File: config.mk
export PLATFORM = asap7
export DESIGN_NAME = byte_unstripping_n_flat
export DESIGN_NICKNAME = d
export VERILOG_FILES = /design/src/rtl/byte_unstripping_n_if.sv /design/src/rtl/byte_unstripping_n.sv /design/src/flat_wrapper.sv
export SDC_FILE = /design/constraint.sdc
export NUM_CORES = 1
export LEC_CHECK = 0
export CAP_MARGIN = 15
export CORE_UTILIZATION = 50
export CORNER = WC
export CTS_CLUSTER_SIZE = 28
export DETAILED_ROUTE_END_ITERATION = 6
export DONT_BUFFER_PORTS = 1
export PLACE_DENSITY = 0.66
export SYNTH_ARGS = -nofsm -noshare
export SYNTH_HDL_FRONTEND = slang
export SYNTH_SLANG_ARGS = --single-unit
File: constraint.sdc
# times in ps, capacitances in fF
create_clock -name clk_nf -period 410 [get_ports clk_nf]
set_clock_uncertainty 15 [all_clocks]
set_input_delay 61.5 -clock clk_nf [delete_from_list [all_inputs] [get_ports clk_nf]]
set_output_delay 61.5 -clock clk_nf [all_outputs]
set_load 10 [all_outputs]
File: src/rtl/byte_unstripping_n_if.sv
// byte_unstripping_n_if: lane-parallel input bus and serialised output bus
interface byte_unstripping_n_if #(
    parameter int LANES  = 2,
    parameter int DATA_W = 8
);
    logic [LANES*DATA_W-1:0] data_par;
    logic [LANES-1:0]        valid_par;
    logic                    par_stb;
    logic                    overrun_clr;
    logic [DATA_W-1:0]       data_unstripped;
    logic                    valid_unstripped;
    logic                    busy;
    logic                    overrun;

    modport master (
        output data_par, valid_par, par_stb, overrun_clr,
        input  data_unstripped, valid_unstripped, busy, overrun
    );

    modport slave (
        input  data_par, valid_par, par_stb, overrun_clr,
        output data_unstripped, valid_unstripped, busy, overrun
    );
endinterface

File: src/rtl/byte_unstripping_n.sv
// byte_unstripping_n: serialises LANES parallel lane words onto one output, one lane per fast clock
module byte_unstripping_n #(
    parameter int LANES        = 2,
    parameter int DATA_W       = 8,
    parameter bit SKIP_INVALID = 1'b0
) (
    input  logic                 clk_nf,
    input  logic                 reset,
    byte_unstripping_n_if.slave  bus
);
    localparam int IW = ($clog2(LANES) > 1) ? $clog2(LANES) : 1;

    typedef enum logic {IDLE, EMIT} state_t;

    state_t            state, state_n;
    logic [IW-1:0]     idx, idx_n, first;
    logic [LANES-1:0]  pend, pend_n, hold_valid, hold_valid_n, in_mask, rem;
    logic [DATA_W-1:0] hold_data   [LANES];
    logic [DATA_W-1:0] hold_data_n [LANES];
    logic [DATA_W-1:0] data_q, data_n;
    logic              valid_q, valid_n, overrun_q, overrun_n, strobe;

    function automatic logic [IW-1:0] lowest(input logic [LANES-1:0] m);
        lowest = '0;
        for (int i = LANES - 1; i >= 0; i--) if (m[i]) lowest = IW'(i);
    endfunction

    // Next lane selection: pend holds the lanes still owed (idx is the next one), EMIT means more remain
    always_comb begin
        strobe       = bus.par_stb && |bus.valid_par;
        in_mask      = SKIP_INVALID ? bus.valid_par : '1;
        first        = lowest(in_mask);
        hold_valid_n = hold_valid;
        hold_data_n  = hold_data;
        data_n       = '0;
        valid_n      = 1'b0;
        rem          = '0;
        overrun_n    = (strobe && state == EMIT) ? 1'b1 : bus.overrun_clr ? 1'b0 : overrun_q;
        if (strobe && state == IDLE) begin
            for (int i = 0; i < LANES; i++)
                hold_data_n[i] = bus.valid_par[i] ? bus.data_par[i*DATA_W +: DATA_W] : '0;
            hold_valid_n = bus.valid_par;
            data_n       = hold_data_n[first];
            valid_n      = bus.valid_par[first];
            rem          = in_mask & ~(LANES'(1) << first);
        end else if (state == EMIT) begin
            data_n  = hold_data[idx];
            valid_n = hold_valid[idx];
            rem     = pend & ~(LANES'(1) << idx);
        end
        pend_n  = rem;
        idx_n   = lowest(rem);
        state_n = |rem ? EMIT : IDLE;
    end

    // State, hold registers and registered outputs; reset aborts any set in flight
    always_ff @(posedge clk_nf or posedge reset) begin
        if (reset) begin
            state      <= IDLE;
            idx        <= '0;
            pend       <= '0;
            hold_valid <= '0;
            hold_data  <= '{default: '0};
            data_q     <= '0;
            valid_q    <= 1'b0;
            overrun_q  <= 1'b0;
        end else begin
            state      <= state_n;
            idx        <= idx_n;
            pend       <= pend_n;
            hold_valid <= hold_valid_n;
            hold_data  <= hold_data_n;
            data_q     <= data_n;
            valid_q    <= valid_n;
            overrun_q  <= overrun_n;
        end
    end

    assign bus.data_unstripped  = data_q;
    assign bus.valid_unstripped = valid_q;
    assign bus.busy             = (state == EMIT);
    assign bus.overrun          = overrun_q;
endmodule
File: src/flat_wrapper.sv
// flat-port wrapper written by rule: the top's interface ports become plain ports
module byte_unstripping_n_flat 
#(
    parameter int LANES        = 2,
    parameter int DATA_W       = 8,
    parameter bit SKIP_INVALID = 1'b0
)
  (clk_nf, reset, bus_data_par, bus_valid_par, bus_par_stb, bus_overrun_clr, bus_data_unstripped, bus_valid_unstripped, bus_busy, bus_overrun);
  byte_unstripping_n_if #(.LANES(LANES), .DATA_W(DATA_W)) bus_i ();
  input  logic clk_nf;
  input  logic reset;
  input wire logic [$bits(bus_i.data_par)-1:0] bus_data_par;
  input wire logic [$bits(bus_i.valid_par)-1:0] bus_valid_par;
  input wire logic [$bits(bus_i.par_stb)-1:0] bus_par_stb;
  input wire logic [$bits(bus_i.overrun_clr)-1:0] bus_overrun_clr;
  output wire logic [$bits(bus_i.data_unstripped)-1:0] bus_data_unstripped;
  output wire logic [$bits(bus_i.valid_unstripped)-1:0] bus_valid_unstripped;
  output wire logic [$bits(bus_i.busy)-1:0] bus_busy;
  output wire logic [$bits(bus_i.overrun)-1:0] bus_overrun;
  assign bus_i.data_par = bus_data_par;
  assign bus_i.valid_par = bus_valid_par;
  assign bus_i.par_stb = bus_par_stb;
  assign bus_i.overrun_clr = bus_overrun_clr;
  assign bus_data_unstripped = bus_i.data_unstripped;
  assign bus_valid_unstripped = bus_i.valid_unstripped;
  assign bus_busy = bus_i.busy;
  assign bus_overrun = bus_i.overrun;
  byte_unstripping_n #(.LANES(LANES), .DATA_W(DATA_W), .SKIP_INVALID(SKIP_INVALID)) u_core (.clk_nf(clk_nf), .reset(reset), .bus(bus_i));
endmodule
# Word level (Yosys, flattened, before mapping)
# Cells that the tools add are included.
[word_totals]
word_cells = 40
in_bits = 22
ff_bits = 32
out_inout_bits = 11
[op_classes]
reduce_logical = 6
shift = 1
mux = 18
bitwise_logic = 4
n_lt_le_gt_ge = 2
[ops]
columns = ["operator", "n"]
rows = [
  ["two-way mux 8 bit", 7],
  ["two-way mux 1 bit", 9],
  ["two-way mux 2 bit", 2],
  ["OR reduction 2 bit", 2],
  ["logical AND 1 bit", 3],
  ["AND 2 bit", 1],
  [">= comparator 2 bit, second input constant", 1],
  ["less-than comparator 1 x 2 -> 1 bit, second input constant", 1],
  ["inverter 1 -> 2 bit", 1],
  ["inverter 2 bit", 1],
  ["nonzero test 2 bit", 1],
  ["left shift 1 x 1 -> 2 bit, first input constant", 1],
  ["inverter 1 bit", 1],
]

# Longest topological paths before layout
# Gate-level depths: netlist (run 1).
[depth]
ltp_word = 7
mapped_depth = 6
ltp_nobuf = 5

# Least setup slack after synthesis (run 1)
# Ideal clock, no wire load.
[synth_path]
kind = "register to register"
from = "register u_core.state (netlist: u_core.bus.busy)"
to = "register u_core.hold_data[10] (netlist name)"
period_less_slack_ps = 328.6
t_arrival_ps = 280.6
path_stages_with_launch = 6
t_required_ps = 362.0
slack_ps = 81.4
path_cell_list = "DFFASRHQNx1 -> AND2x2 -> NAND2x2 -> BUFx6f -> AO32x1 -> BUFx3"
[synth_between]
elab_chain_len = 2
[synth_rtl]
columns = ["item", "line_no", "text"]
rows = [
  ["start, declared", "byte_unstripping_n.sv:15", "state_t state, state_n;"],
  ["start signal, assigned", "byte_unstripping_n.sv:68", "state <= state_n;"],
  ["inverter 1 bit", "byte_unstripping_n.sv:39", "if (strobe && state == IDLE) begin"],
  ["logical AND 1 bit", "byte_unstripping_n.sv:39", ""],
  ["end signal, assigned", "byte_unstripping_n.sv:72", "hold_data <= hold_data_n;"],
  ["end, declared", "byte_unstripping_n.sv:18", "logic [DATA_W-1:0] hold_data [LANES];"],
]
# No other way between the ends.
# A chain may end at the register's enable or synchronous reset.

# Final worst setup path (run 1)
[layout_path]
from = "register u_core.state (netlist: u_core.bus.busy)"
to = "output bus_busy"
[layout_rtl]
columns = ["item", "line_no", "text"]
rows = [
  ["end, declared", "flat_wrapper.sv:18", "output wire logic [$bits(bus_i.busy)-1:0] bus_busy;"],
]
# No word-level cell between the ends.

==> results of run 1 <==
[what timing repair did]
action	CTS	global route
hold endpoints to repair	57	7
resized for setup	0	1
endpoints found under the setup margin	0	1
hold buffers	23	7
[worst max-delay path by stage]
stage / startpoint / endpoint / slack, ps / cells after the start
after global placement: u_core.bus.busy$_DFF_PP0_ / u_core.hold_data[0]$_DFFE_PP0P_ / 52 / 5
after global routing: u_core.bus.busy$_DFF_PP0_ / bus_busy / 3 / 2
after floorplan: u_core.bus.busy$_DFF_PP0_ / u_core.hold_data[10]$_DFFE_PP0P_ / 81 / 5
after detailed placement: u_core.bus.busy$_DFF_PP0_ / u_core.hold_data[0]$_DFFE_PP0P_ / 47 / 5
final: u_core.bus.busy$_DFF_PP0_ / bus_busy / 18 / 2
after CTS: u_core.bus.busy$_DFF_PP0_ / bus_busy / 5 / 2
[final cells by class]
| cell class | instances | area share |
|---|---|---|
| inverter | 33 | 0.0603 |
| sequential | 31 | 0.472 |
| multi-input combinational | 61 | 0.245 |
| clock buffer | 6 | 0.0176 |
| timing repair buffer | 33 | 0.0971 |
| tie | 31 | 0.0544 |
| tap | 46 | 0.0538 |
[per-layer routing]
metal / GRT usage / share of wire / vias up
M1: - / - / 523
M2: 0.130 / 0.35 / 731
M3: 0.135 / 0.50 / 69
M4: 0.0369 / 0.10 / 19
M5: 0.0275 / 0.045 / 0
M6: 0 / 0 / 0
M7: 0 / 0 / -
[Yosys cell counts (all sizes together)]
master | number | area, um2
AND2 | 1 | 0.0875
OR2 | 2 | 0.262
DFFASRHQN | 31 | 11.8
NOR2 | 1 | 0.0875
AO21 | 19 | 1.78
OR3 | 1 | 0.0875
INV | 33 | 1.49
AO32 | 9 | 1.05
TIEHI | 1 | 0.0437
OA21 | 1 | 0.102
BUF | 17 | 1.78
NAND2 | 10 | 0.933
OA211 | 8 | 0.933
AND3 | 9 | 0.787
[cells by family after synthesis]
group                  synth area share
AO/OA/AOI/OAI                     0.183
buffers and inverters             0.154
flip-flops                        0.555
other                           0.00207
AND/OR/NAND/NOR                   0.106
[metrics by stage]
stage / total power, mW / util / setup slack (ps) / cell area (um2)
final: 0.137 / 0.619 / 18.1 / 24.9
after detailed placement: 0.101 / 0.554 / 47.2 / 22.3
after CTS: 0.137 / 0.606 / 5.02 / 24.4
after global routing: 0.142 / 0.619 / 2.51 / 24.9
after floorplan: 0.104 / - / 81.4 / 22.5
after global placement: 0.101 / 0.554 / 51.7 / 22.3
[flip-flops by register name, indices dropped and copies added, names as in the netlist]
| name | cells |
|---|---|
| u_core.hold_data | 16 |
| u_core.bus.data_unstripped | 8 |
| u_core.hold_valid | 2 |
| u_core.bus.busy | 1 |
| u_core.bus.overrun | 1 |
| u_core.bus.valid_unstripped | 1 |
| u_core.idx | 1 |
| u_core.pend | 1 |
[power by group through the flow]
| stage | Sequential [mW] | Combinational, mW | Clock [mW] |
|---|---|---|---|
| floorplan | 0.0661 | 0.0382 | 0 |
| global placement | 0.0663 | 0.0343 | 0 |
| detailed placement | 0.0665 | 0.0347 | 0 |
| CTS | 0.0650 | 0.0387 | 0.0329 |
| global route | 0.0653 | 0.0415 | 0.0355 |
| finish | 0.0650 | 0.0395 | 0.0324 |
[critical path: stages, from the launching register on]
cell and delay, ps:
DFFASRHQNx1 110, INVx1 65, BUFx3 68
==> run metrics, run 1 <==
status complete, no violations; Die ar. 72.4 um2; switching pwr 0.0489 mW; worst-margin pin slew 198 ps; Tmin final 392 ps; vias per cell 5.57; CP startpoint kind flop; CTS buffer count 5; hold depth 2; CP arrival 315 ps; total number of vias 1342; port bufs 0; crit-path max FO 11; DRT Wirelength 353 um; M2 WL 122 um; unrepaired setup endpoints after global routing no; Final Hold Vio Count 0; CP endpoint kind output port; post-CTS setup buffers 0; clock tree sinks 31; Starting Density 0.526; setup_tns 0 ps; Leak Pwr 204 nW; worst min path class input pin to flop; vias in the first global route 1315; initial drt markers 43; GP Congestion 0.484; commonest non-fill, non-tap cells in the layout BUFx2, INVx1, DFFASRHQNx1, TIEHIx1, AO21x1; Avg Inst Size Synth 0.148 um2; sequential share of the synthesized area 0.555; Seq pwr share 0.475; Max Slew Vio Count 0; Hold Path Origin bus_data_par[4]; first-pass GRT wire length 581 um; total congestion overflow 0; Cell Rows 23; Synth cell types 21; Hold Crit Endpoint u_core.hold_data[12]$_DFFE_PP0P_; post-route ant nets 0; number of remaining DRC errors 0; Comb power frac 0.289; Relative slew margins 0.382; worst path required time 334 ps; pwr dens 5490 nW/um2; R2R depth 5; largest net degree at the start of global routing 32; NumNets Final 218; Worst R2R Start u_core.bus.busy$_DFF_PP0_; n_diodes 0; fillers 258; Worst-Skew Late Latency 71 ps; Cells after Synth 143; #FFs+latches synth 31; DP Wirelength 249 um; area of the multi-input gates 6.11 um2; Internal 0.0878 mW; Detailed Routing Iterations Pass 1 4; Reg area 11.8 um2; dpl cells 205; Layout area overhead 17.7%; Clock Power Share 0.237; Sw Ratio 0.357; die width 8.51 um; Clock transition at path regs 42 ps; total global-route track usage 0.0668; Core ar. 40.2 um2; Setup violations, final 0; post-route clock period utilization 0.956; layout cell share with drive strength beyond 1 0.318; H-Tree Depth 2; Ports 33; final hold slack 4.94 ps; Die H 8.51 um; Fmax 2.55 GHz; Max clock buf depth 2; M4 WL 37 um; cell at the root of the clock tree BUFx2; RR Endpoint u_core.hold_data[0]$_DFFE_PP0P_; Non-Filler Instances 241; post-synthesis instance area 21.2 um2; Setup Crit Path Kind flop to output port; synth warn 1; drt wl/cell 1.46 um; Worst R2R Setup Slack 40 ps; wire length on M3 176 um; CTS tree done; commonest non-fill, non-tap cell in the layout BUFx2; max cap viols 0; VDD IR max 1.65 mV
Note: power is estimated with default switching activity, not from simulation.
==> run 2: changes to the inputs <==
- CAP_MARGIN: 15 -> unset
- PLACE_DENSITY: 0.66 -> unset
- PLACE_DENSITY_LB_ADDON: unset -> 0.2
==> run 2 against run 1 <==
Flip-flop and latch count unchanged. Sequential share of layout area down 0.14 points. Critical path depth up 3. Critical endpoint is now u_core.hold_data[4]$_DFFE_PP0P_. Highest routed layer unchanged. Worst setup slack better by 3.9 ps. Utilization up 0.18 points. Critical path type is now flop to flop. Maximum frequency up 1.0%. Final cell count up 0.41%.
==> run metrics, run 2 (same netlist as run 1, synthesis figures left out) <==
CP Buf/Inv Count 1 (was 2); worst path required time 461 ps (was 334 ps); total congestion overflow 0 (unchanged); total global-route track usage 0.0675 (was 0.0668); layout cell share with drive strength beyond 1 0.327 (was 0.318); vias in the first global route 1301 (was 1315); post-CTS setup buffers 0 (unchanged); pwr dens 5470 nW/um2 (was 5490 nW/um2); post-route ant nets 0 (unchanged); H-Tree Depth 2 (unchanged); wire length on M3 176 um (unchanged); number of remaining DRC errors 0 (unchanged); Max Slew Vio Count 0 (unchanged); Ports 33 (unchanged); CP max-delay cell DFFASRHQNx1 (unchanged); Starting Density 0.526 (unchanged); VDD IR max 1.95 mV (was 1.65 mV); GP Congestion 0.483 (was 0.484); fillers 230 (was 258); post-route clock period utilization 0.946 (was 0.956); Clock transition at path regs 40 ps (was 42 ps); CP arrival 439 ps (was 315 ps); Layout area overhead 18.0% (was 17.7%); Biggest register u_core.hold_data (unchanged); M2 WL 122 um (unchanged); drt wl/cell 1.48 um (was 1.46 um); total number of vias 1371 (was 1342); setup_tns 0 ps (unchanged); cell family with most CP delay simple AND/OR/NAND/NOR gates (was buffers and inverters); first-pass GRT wire length 576 um (was 581 um); M4 WL 42 um (was 37 um); NumNets Final 219 (was 218); Tmin final 388 ps (was 392 ps); largest net degree at the start of global routing 32 (unchanged); Worst-Skew Late Latency 72 ps (was 71 ps); worst-margin pin slew 197 ps (was 198 ps); max cap viols 0 (unchanged); Final Hold Vio Count 0 (unchanged); CP startpoint kind flop (unchanged); crit-path max FO 20 (was 11); Die ar. 72.4 um2 (unchanged); Detailed Routing Iterations Pass 1 2 (was 4); Worst R2R Setup Slack 22 ps (was 40 ps); CP endpoint kind flop (was output port); initial drt markers 38 (was 43); worst min path class input pin to flop (unchanged); status complete, no violations (unchanged); Max clock buf depth 2 (unchanged); Relative slew margins 0.383 (was 0.382); DP Wirelength 254 um (was 249 um); max FFs per register 16 (unchanged); port bufs 0 (unchanged); Fmax 2.58 GHz (was 2.55 GHz); Core ar. 40.2 um2 (unchanged); n_diodes 0 (unchanged); slowest stage delay, CP 117 ps (was 110 ps); vias per cell 5.67 (was 5.57); CTS tree done (unchanged); commonest non-fill, non-tap cell in the layout BUFx2 (unchanged); CTS buffer count 5 (unchanged); clock tree sinks 31 (unchanged); CP cell instances AND2x2, NAND2x2, INVx4, AND3x1, AO21x2 (was INVx1, BUFx3); Core Util, Final 0.621 (was 0.619); Setup Crit Path Kind flop to flop (was flop to output port); Leak Pwr 204 nW (about the same); cell at the root of the clock tree BUFx2 (unchanged); commonest non-fill, non-tap cells in the layout BUFx2, DFFASRHQNx1, TIEHIx1, INVx1, AO21x1 (was BUFx2, INVx1, DFFASRHQNx1, TIEHIx1, AO21x1); Setup violations, final 0 (unchanged); Cell Rows 23 (unchanged); DRT Wirelength 359 um (was 353 um); unrepaired setup endpoints after global routing no (unchanged); Die H 8.51 um (unchanged); die width 8.51 um (unchanged)
## run 2: changes by cell type in the layout (fill, tap and decap cells not counted), sizes merged
cell and delta:
BUF +1
## run 2: worst paths after layout
path,start,to,cells past startpoint
worst min register to register,u_core.pend[0]$_DFF_PP0_,u_core.pend[0]$_DFF_PP0_,2
min in group asynchronous,reset,u_core.bus.valid_unstripped$_DFF_PP0_,2
max in group asynchronous,reset,u_core.hold_data[9]$_DFFE_PP0P_,2
worst max register to register,u_core.bus.busy$_DFF_PP0_,u_core.hold_data[4]$_DFFE_PP0P_,5
worst max-delay path,u_core.bus.busy$_DFF_PP0_,u_core.hold_data[4]$_DFFE_PP0P_,5
worst min-delay path,bus_data_par[3],u_core.hold_data[11]$_DFFE_PP0P_,2
## run 2: area by class of cell
type,count,area [um2],area share
inverter,33,1.52,0.0607
clock buffer,6,0.437,0.0175
tap,46,1.34,0.0537
multi-input combinational,61,6.11,0.244
timing repair buffer,34,2.48,0.0992
sequential,31,11.8,0.470
tie,31,1.36,0.0543
## run 2: power by group
part           switching [mW]  internal (mW)
sequential            0.00363         0.0613
clock                  0.0205         0.0116
combinational          0.0246         0.0148
total                  0.0488         0.0877
## run 2: per-layer routing
layer / track usage / share of wire / vias to the layer above
M6: 0 / 0 / 0
M3: 0.134 / 0.49 / 83
M5: 0.0344 / 0.047 / 0
M4: 0.0405 / 0.12 / 17
M2: 0.125 / 0.34 / 746
M1: - / - / 525
M7: 0 / 0 / -
## run 2: timing repair
item,CTS,global route
endpoints found under the hold margin,57,9
hold buffers,23,8
endpoints found under the setup margin,0,1
gates resized for setup,0,1
## run 2: through the flow
step / instances / hold WS (ps) / worst slack (ps) / total power [mW] / cell area [um2]
after floorplan: 173 / 57.1 / 81.4 / 0.104 / 22.5
after global placement: 205 / 57.6 / 50.5 / 0.101 / 22.3
after detailed placement: 205 / 57.6 / 41.7 / 0.101 / 22.3
after CTS: 234 / 0.0962 / 0.127 / 0.136 / 24.4
after global routing: 242 / 0.592 / 11.6 / 0.141 / 25.0
final: 242 / 7.78 / 22.0 / 0.137 / 25.0
